$ cat config.mk
export PLATFORM = asap7
export DESIGN_NAME = mem_access_stage
export DESIGN_NICKNAME = d
export VERILOG_FILES = /design/src/rtl/mem_access_stage.sv
export SDC_FILE = /design/constraint.sdc
export NUM_CORES = 1
export LEC_CHECK = 0
export BUFFER_PORTS_ARGS = -buffer_cell BUFx4_ASAP7_75t_R
export CAP_MARGIN = 20
export CORE_UTILIZATION = 45
export CORNER = WC
export CTS_CLUSTER_SIZE = 14
export DETAILED_ROUTE_END_ITERATION = 8
export PLACE_DENSITY = 0.78
export SLEW_MARGIN = 20
export SYNTH_ARGS = -nofsm -noshare
export SYNTH_HDL_FRONTEND = slang
export SYNTH_SLANG_ARGS = --single-unit
$ cat constraint.sdc
# times in ps, capacitances in fF
create_clock -name clk -period 400 [get_ports clk]
set_clock_uncertainty 5 [all_clocks]
set_input_delay 0 -clock clk [delete_from_list [all_inputs] [get_ports clk]]
set_output_delay 0 -clock clk [all_outputs]
set_load 3 [all_outputs]
$ cat src/rtl/mem_access_stage.sv
// mem_access_stage: MEM stage turning loads/stores into a req/ack data-memory transaction, stalling the front of the pipe while it is outstanding
module mem_access_stage #(
  parameter int TIMEOUT = 16
) (
  input  logic        clk,
  input  logic        reset,
  input  logic        MemReadM,
  input  logic        MemWriteM,
  input  logic        RegWriteM,
  input  logic [2:0]  funct3M,
  input  logic [31:0] ALUResultM,
  input  logic [31:0] WriteDataM,
  input  logic [31:0] PCPlus4M,
  input  logic [4:0]  RdM,
  output logic        dmem_req,
  output logic        dmem_we,
  output logic [31:0] dmem_addr,
  output logic [3:0]  dmem_be,
  output logic [31:0] dmem_wdata,
  input  logic [31:0] dmem_rdata,
  input  logic        dmem_ack,
  output logic        StallM,
  output logic [31:0] ALUResultW_d,
  output logic [31:0] ReadDataW_d,
  output logic [31:0] PCPlus4W_d,
  output logic [4:0]  RdW_d,
  output logic        RegWriteW_d,
  output logic        MemFault
);
  localparam int CW = $clog2(TIMEOUT + 1);
  typedef enum logic [1:0] {IDLE, BUSY, DONE} state_t;
  state_t state, state_n;
  logic [CW-1:0] cnt;
  logic [1:0] off_q;
  logic [2:0] f3_q;
  logic [31:0] rdata_q, ld_ext, sh, wdata;
  logic [3:0] be;
  logic fault, mem_op, align_ok, legal, start, tmo_hit;
  always_comb begin
    mem_op = MemReadM | MemWriteM;
    align_ok = funct3M[1:0] == 2'b00 ? 1'b1 :
               funct3M[1:0] == 2'b01 ? !ALUResultM[0] : ALUResultM[1:0] == 2'b00;
    legal = align_ok && funct3M[1:0] != 2'b11 && !(funct3M[2] && (MemWriteM || funct3M[1]));
    start = state == IDLE && mem_op && legal;
    tmo_hit = state == BUSY && !dmem_ack && cnt == CW'(TIMEOUT - 1);
    be = funct3M[1:0] == 2'b00 ? 4'b0001 << ALUResultM[1:0] :
         funct3M[1:0] == 2'b01 ? (ALUResultM[1] ? 4'b1100 : 4'b0011) : 4'b1111;
    wdata = funct3M[1:0] == 2'b00 ? {4{WriteDataM[7:0]}} :
            funct3M[1:0] == 2'b01 ? {2{WriteDataM[15:0]}} : WriteDataM;
    sh = dmem_rdata >> {off_q, 3'b000};
    ld_ext = f3_q[1] ? sh :
             f3_q[0] ? {{16{!f3_q[2] & sh[15]}}, sh[15:0]} : {{24{!f3_q[2] & sh[7]}}, sh[7:0]};
    state_n = state == IDLE ? (start ? BUSY : IDLE) :
              state == BUSY ? ((dmem_ack || tmo_hit) ? DONE : BUSY) : IDLE;
    StallM = start || state == BUSY;
    MemFault = (state == IDLE && mem_op && !legal) || (state == DONE && fault);
    RdW_d = StallM ? 5'd0 : RdM;
    RegWriteW_d = state == DONE ? RegWriteM & !fault : state == IDLE && !mem_op && RegWriteM;
    ReadDataW_d = state == DONE ? rdata_q : 32'd0;
    ALUResultW_d = ALUResultM;
    PCPlus4W_d = PCPlus4M;
  end
  always_ff @(posedge clk) begin
    if (reset) begin
      state <= IDLE;
      dmem_req <= 1'b0;
      dmem_we <= 1'b0;
      dmem_addr <= '0;
      dmem_be <= '0;
      dmem_wdata <= '0;
      off_q <= '0;
      f3_q <= '0;
      cnt <= '0;
      rdata_q <= '0;
      fault <= 1'b0;
    end else begin
      state <= state_n;
      if (start) begin
        dmem_req <= 1'b1;
        dmem_we <= MemWriteM;
        dmem_addr <= {ALUResultM[31:2], 2'b00};
        dmem_be <= be;
        dmem_wdata <= wdata;
        off_q <= ALUResultM[1:0];
        f3_q <= funct3M;
        cnt <= '0;
        fault <= 1'b0;
      end else if (state == BUSY) begin
        if (dmem_ack) begin
          dmem_req <= 1'b0;
          rdata_q <= ld_ext;
        end else if (tmo_hit) begin
          dmem_req <= 1'b0;
          fault <= 1'b1;
        end else cnt <= cnt + 1'b1;
      end else if (state == DONE) fault <= 1'b0;
    end
  end
endmodule

==> qor.txt, run 1 <==
Core area: 213 µm²
Crit-path max FO: 7
Largest net degree at the start of global routing: 58
Seq cells post-synth: 113
FFs w/ async S/R, synth: 0
Final ANT Viol Nets: 0
Final Util: 0.695
Lkg Pwr: 2180 nW
Yosys Warn Count: 1
Die X: 16.7 µm
TritonCTS clock tree: built
Share of cells above drive strength 1: 0.629
Fill count: 926
MaxCap Viol Count: 0
Boundary Pins: 316
Finished Layout Cells: 1,375
Antenna cells: 0
WP data arrival: 414 ps
Crit path required time: 395 ps
Pre-CTS setup slack: 5.09 ps
WS Path Type: reg -> out
Detailed-route via count: 9,267
M2 Wirelength: 954 µm
Reg area: 33.0 µm²
Failing checks: setup timing
P&R area growth vs syn: 52.3%
RSZ-0062 raised after global routing: true
CTS Buf Count: 17
DP HPWL: 1760 µm
Max Slew Vio Count: 0
Post-synth top cells: 164 x BUFx2, 113 x DFFHQNx1, 96 x INVx1
Critical Path End Type: output port
Die ar.: 279 µm²
Min cycle time layout: 419 ps
Relative slew slack: 0.455
Final worst slack: -19.4 ps
R2R depth: 7
Final hold violations: 0
Yosys top cell by area: DFFHQNx1
Initial Utilization: 0.456
Clock Latency Late Sink: 121 ps
Avg Synthesized Cell Area: 0.117 µm²
Total placed cells including tap cells: 1,033
Hold Path Cell Cnt: 6
Hold_sp: dmem_rdata[10]
DRT Pass-1 Iters: 4
Worst-Margin Slew: 174 ps
GR Util All Layers: 0.118
Footprint of the multi-input gates: 48.1 µm²
Overflow after GRT: 0
Max Used Layer: M5
Hold EP: rdata_q[2]$_SDFFE_PP0P_
Htree depth: 4
Final-report setup violation count: 39
FF-to-FF Start: state[1]$_SDFF_PP0_
Top-count cell post-synth: BUFx2
Via density: 6.74
Distinct cells, synth: 30
Maximum vdd drop: 0.00270 V
Average wire per standard cell: 2.22 µm
Max Root-Sink Buffers: 2
Outcome: complete, but fails checks
Vias in the first global route: 8,508
Pwr/cell area: 6160 nW/µm²
HP Class: in -> reg
# port buffers: 249
Top FF cell, synth: DFFHQNx1
Final nets: 1,396
Min Hold Slack: 3.98 ps
Startpoint types: flip-flop
Reg2reg end: rdata_q[21]$_SDFFE_PP0P_
Period utilisation layout: 1.05
R2r setup slk: 7 ps
Synth area leaders: DFFHQNx1 34%, BUFx2 12%, OA211x2 11%, AO21x1 6.9%, NAND2x1 5.9%
Sequential fraction of the synthesis area: 0.339
First-pass GRT wire length: 4250 µm
Post-Syn Area: 97.3 µm²
Top-area cell type share of the netlist area: 0.339
M3 WL: 1550 µm
M4 wire len: 400 µm
Num Clock Sinks: 113
Post-route DRC: 0
Syn Inst Count: 831
Drt initial violations: 187
Fmax: 2380 MHz
Clock transition at the registers of the reported paths: 22 ps
Final TNS setup: -460 ps
Total routed wirelength: 3060 µm
Chip height: 16.7 µm
Num rows: 54
GP Congestion: 0.589
Root Buffer: BUFx4
## registers in the layout, summed over array words and instances, names as in the netlist
name / flops
fault: 1
off_q: 2
dmem_wdata: 32
state: 2
cnt: 5
rdata_q: 32
dmem_we: 1
dmem_be: 4
dmem_req: 1
f3_q: 3
dmem_addr: 30
## worst max-delay path, cell delays in order (launching register included)
cell	delay, ps
DFFHQNx1	79
OA211x2	79
NAND2x2	31
BUFx12f	31
AND3x1	41
BUFx6f	30
## cell usage in the layout, fill, tap and decap left out, types with 3 or more instances in the layout
cell / n
AND2x2: 25
AND3x1: 11
AO21x1: 77
AO22x1: 8
AOI211x1: 25
AOI21x1: 4
AOI221x1: 8
BUFx10: 18
BUFx12f: 4
BUFx2: 314
BUFx3: 5
BUFx4: 212
BUFx6f: 51
DFFHQNx1: 112
INVx1: 92
INVx2: 4
INVx5: 3
INVx6: 4
NAND2x1: 64
NAND2x2: 4
NOR2x1: 18
NOR2x2: 32
OA211x2: 95
OA21x2: 8
OAI21x1: 10
OR3x1: 28
OR4x1: 5
## what timing repair did
action / in CTS / in global routing
setup buffers: 10 / 5
setup endpoints to repair: 40 / 118
endpoints found under the hold margin: 138 / 68
resized for setup: 126 / 36
pin swaps: 8 / 4
hold buffers: 217 / 72
gates cloned: 7 / 2
## metrics by stage
stage / cell area (µm²) / power [W]
2_1_floorplan: 97.4 / 0.000473
3_3_place_gp: 114 / 0.000520
3_5_place_dp: 114 / 0.000521
4_1_cts: 141 / 0.000890
5_1_grt: 148 / 0.000933
6_report: 148 / 0.000913
## logic make-up (layout without fill, tap and decap cells)
family / Yosys count / count (layout) / synth area share
flip-flops: 113 / 113 / 0.339
XOR/XNOR: 1 / 1 / 0.00165
buffers and inverters: 282 / 716 / 0.193
other: 1 / 2 / 0.000449
AO/OA/AOI/OAI: 239 / 239 / 0.286
AND/OR/NAND/NOR: 195 / 196 / 0.180
## worst max path at each step
stage | start | end | depth (start not counted)
2_1_floorplan | off_q[0]$_SDFFE_PP0P_ | rdata_q[21]$_SDFFE_PP0P_ | 7
3_3_place_gp | off_q[0]$_SDFFE_PP0P_ | rdata_q[30]$_SDFFE_PP0P_ | 4
3_5_place_dp | off_q[0]$_SDFFE_PP0P_ | rdata_q[30]$_SDFFE_PP0P_ | 4
4_1_cts | state[0]$_SDFF_PP0_ | RdW_d[3] | 5
5_1_grt | state[0]$_SDFF_PP0_ | RdW_d[3] | 5
6_report | state[1]$_SDFF_PP0_ | RdW_d[3] | 5
## final cells by class
| cell class | count | share of cell area |
|---|---|---|
| tie cells | 2 | 0.000590 |
| flip-flops and latches | 113 | 0.222 |
| well taps | 108 | 0.0212 |
| clock buffers | 22 | 0.0316 |
| repair buffers | 587 | 0.362 |
| clock inverters | 10 | 0.00836 |
| multi-input cells | 436 | 0.325 |
| inverters | 97 | 0.0293 |
## per-layer routing
metal | track usage | vias up
M7 | 0 | -
M6 | 0.00202 | 0
M5 | 0.0369 | 0
M4 | 0.0528 | 196
M3 | 0.243 | 802
M2 | 0.240 | 4753
M1 | - | 3516
## power breakdown
| group | internal, W | switching [W] | total [W] |
|---|---|---|---|
| logic | 0.000146 | 0.000123 | 0.000271 |
| registers | 0.000293 | 0.0000126 | 0.000306 |
| clock network | 0.000205 | 0.000131 | 0.000335 |
Power figures use the tool's default switching activity.
==> run 2: changes to the inputs <==
--- a/config.mk
+++ b/config.mk
@@ -11,7 +11,7 @@
 export CORNER = WC
 export CTS_CLUSTER_SIZE = 14
 export DETAILED_ROUTE_END_ITERATION = 8
-export PLACE_DENSITY = 0.78
+export PLACE_DENSITY = 0.88
 export SLEW_MARGIN = 20
 export SYNTH_ARGS = -nofsm -noshare
 export SYNTH_HDL_FRONTEND = slang
==> run 2 against run 1 <==
The run still ends with setup timing unresolved. Utilization increased by 0.35 points. Combinational power increased by 3%. Final cell count rose by 0.73%. Die area stayed put. Total power grew 0.87%. Flip-flop and latch count did not move. Wire length up 5.1%. Count of clock-buffer cells in the layout grew 2. Fmax down 7.6%. Critical endpoint is now RdW_d[4].
==> qor.txt, run 2 (synthesis results as in run 1) <==
GR Util All Layers: 0.122
Startpoint types: flip-flop
Die X: 16.7 µm
Chip height: 16.7 µm
Total routed wirelength: 3210 µm
Crit path required time: 395 ps
Outcome: complete, but fails checks
Initial Utilization: 0.456
Final-report setup violation count: 17
Final worst slack: -53.8 ps
Failing checks: setup timing
Final ANT Viol Nets: 0
Hold Path Cell Cnt: 6
Most common cell after layout, fill and taps aside: BUFx2
RSZ-0062 raised after global routing: true
Average wire per standard cell: 2.32 µm
Maximum vdd drop: 0.00296 V
Worst-Margin Slew: 176 ps
Boundary Pins: 316
MaxCap Viol Count: 0
Pwr/cell area: 6180 nW/µm²
Share of cells above drive strength 1: 0.629
Period utilisation layout: 1.13
WP data arrival: 449 ps
Final nets: 1,406
Lkg Pwr: 2220 nW
Root Buffer: BUFx4
Commonest cells after routing, fill and taps aside: 310 x BUFx2, 212 x BUFx4, 112 x DFFHQNx1, 95 x OA211x2, 93 x INVx1
R2R depth: 7
Max Slew Vio Count: 0
Num rows: 54
Num Clock Sinks: 113
DRT Pass-1 Iters: 4
Via density: 6.87
Overflow after GRT: 0
P&R area growth vs syn: 53.1%
Final hold violations: 0
Drt initial violations: 212
Critical Path End Type: output port
WS Path Type: reg -> out
Fmax: 2200 MHz
CTS Buf Count: 17
Clock transition at the registers of the reported paths: 21 ps
Detailed-route via count: 9,514
Clock Latency Late Sink: 121 ps
DP HPWL: 1740 µm
Vias in the first global route: 8,647
Total placed cells including tap cells: 1,031
Htree depth: 4
Finished Layout Cells: 1,385
Max Root-Sink Buffers: 2
Die ar.: 279 µm²
Core area: 213 µm²
# port buffers: 249
HP Class: in -> reg
Largest net degree at the start of global routing: 58
Antenna cells: 0
Crit-path max FO: 7
Largest regs: dmem_wdata (32), rdata_q (32), dmem_addr (30)
GP Congestion: 0.601
TritonCTS clock tree: built
Post-route DRC: 0
First-pass GRT wire length: 4400 µm
Final Util: 0.698
Min cycle time layout: 454 ps
Relative slew slack: 0.450
## run 2: cell type report
class / count / area (µm²)
clock buffers: 24 / 5.00
clock inverters: 8 / 0.729
fillers: 848 / 64.4
inverters: 97 / 4.33
multi-input cells: 436 / 47.9
flip-flops and latches: 113 / 33.0
well taps: 108 / 3.15
tie cells: 2 / 0.0875
repair buffers: 597 / 54.8
## run 2: routing by layer
layer	vias up	GRT usage	routed length, µm	share of wire
M7	-	0	0	0
M1	3536	-	-	-
M6	0	0.00336	0	0
M4	209	0.0537	423	0.13
M3	873	0.260	1670	0.52
M5	0	0.0392	168	0.052
M2	4896	0.239	954	0.30
## run 2: power breakdown
part,leakage (nW),switching (W),internal (W)
clock,116,0.000122,0.000213
sequential,302,0.0000131,0.000294
combinational,1800,0.000126,0.000150
total,2220,0.000262,0.000657
## run 2: final timing paths
path | slack (ps) | from | endpoint
hold reg to reg | 82 | dmem_wdata[12]$_SDFFE_PP0P_ | dmem_wdata[12]$_SDFFE_PP0P_
setup / recovery | -54 | state[0]$_SDFF_PP0_ | RdW_d[4]
hold / removal | 0.8 | dmem_rdata[14] | rdata_q[6]$_SDFFE_PP0P_
setup reg to reg | -16 | state[0]$_SDFF_PP0_ | dmem_wdata[6]$_SDFFE_PP0P_
## run 2: worst max-delay path: stages (launching register included)
cell	delay (ps)
DFFHQNx1	81
OA211x2	73
NAND2x2	47
BUFx12f	41
AND3x1	47
BUFx6f	34
## run 2: repair_timing
item,CTS,global route
hold buffers,217,83
gates resized for setup,78,87
cloned,4,2
pin swaps,7,2
endpoints found under the hold margin,144,72
setup buffers,13,6
setup endpoints to repair,39,100
## run 2: through the flow
| step | hold WS (ps) | worst slack [ps] | setup TNS [ps] | power, W | area, µm² |
|---|---|---|---|---|---|
| after floorplan | 23.2 | -7.17 | -71.7 | 0.000473 | 97.4 |
| after global placement | -4.94 | 14.9 | 0 | 0.000520 | 114 |
| after detailed placement | -4.94 | 7.85 | 0 | 0.000521 | 114 |
| after CTS | -26.6 | -43.9 | -363 | 0.000890 | 139 |
| after global routing | 0.203 | -79.4 | -1287 | 0.000939 | 149 |
| final | 0.838 | -53.8 | -368 | 0.000921 | 149 |
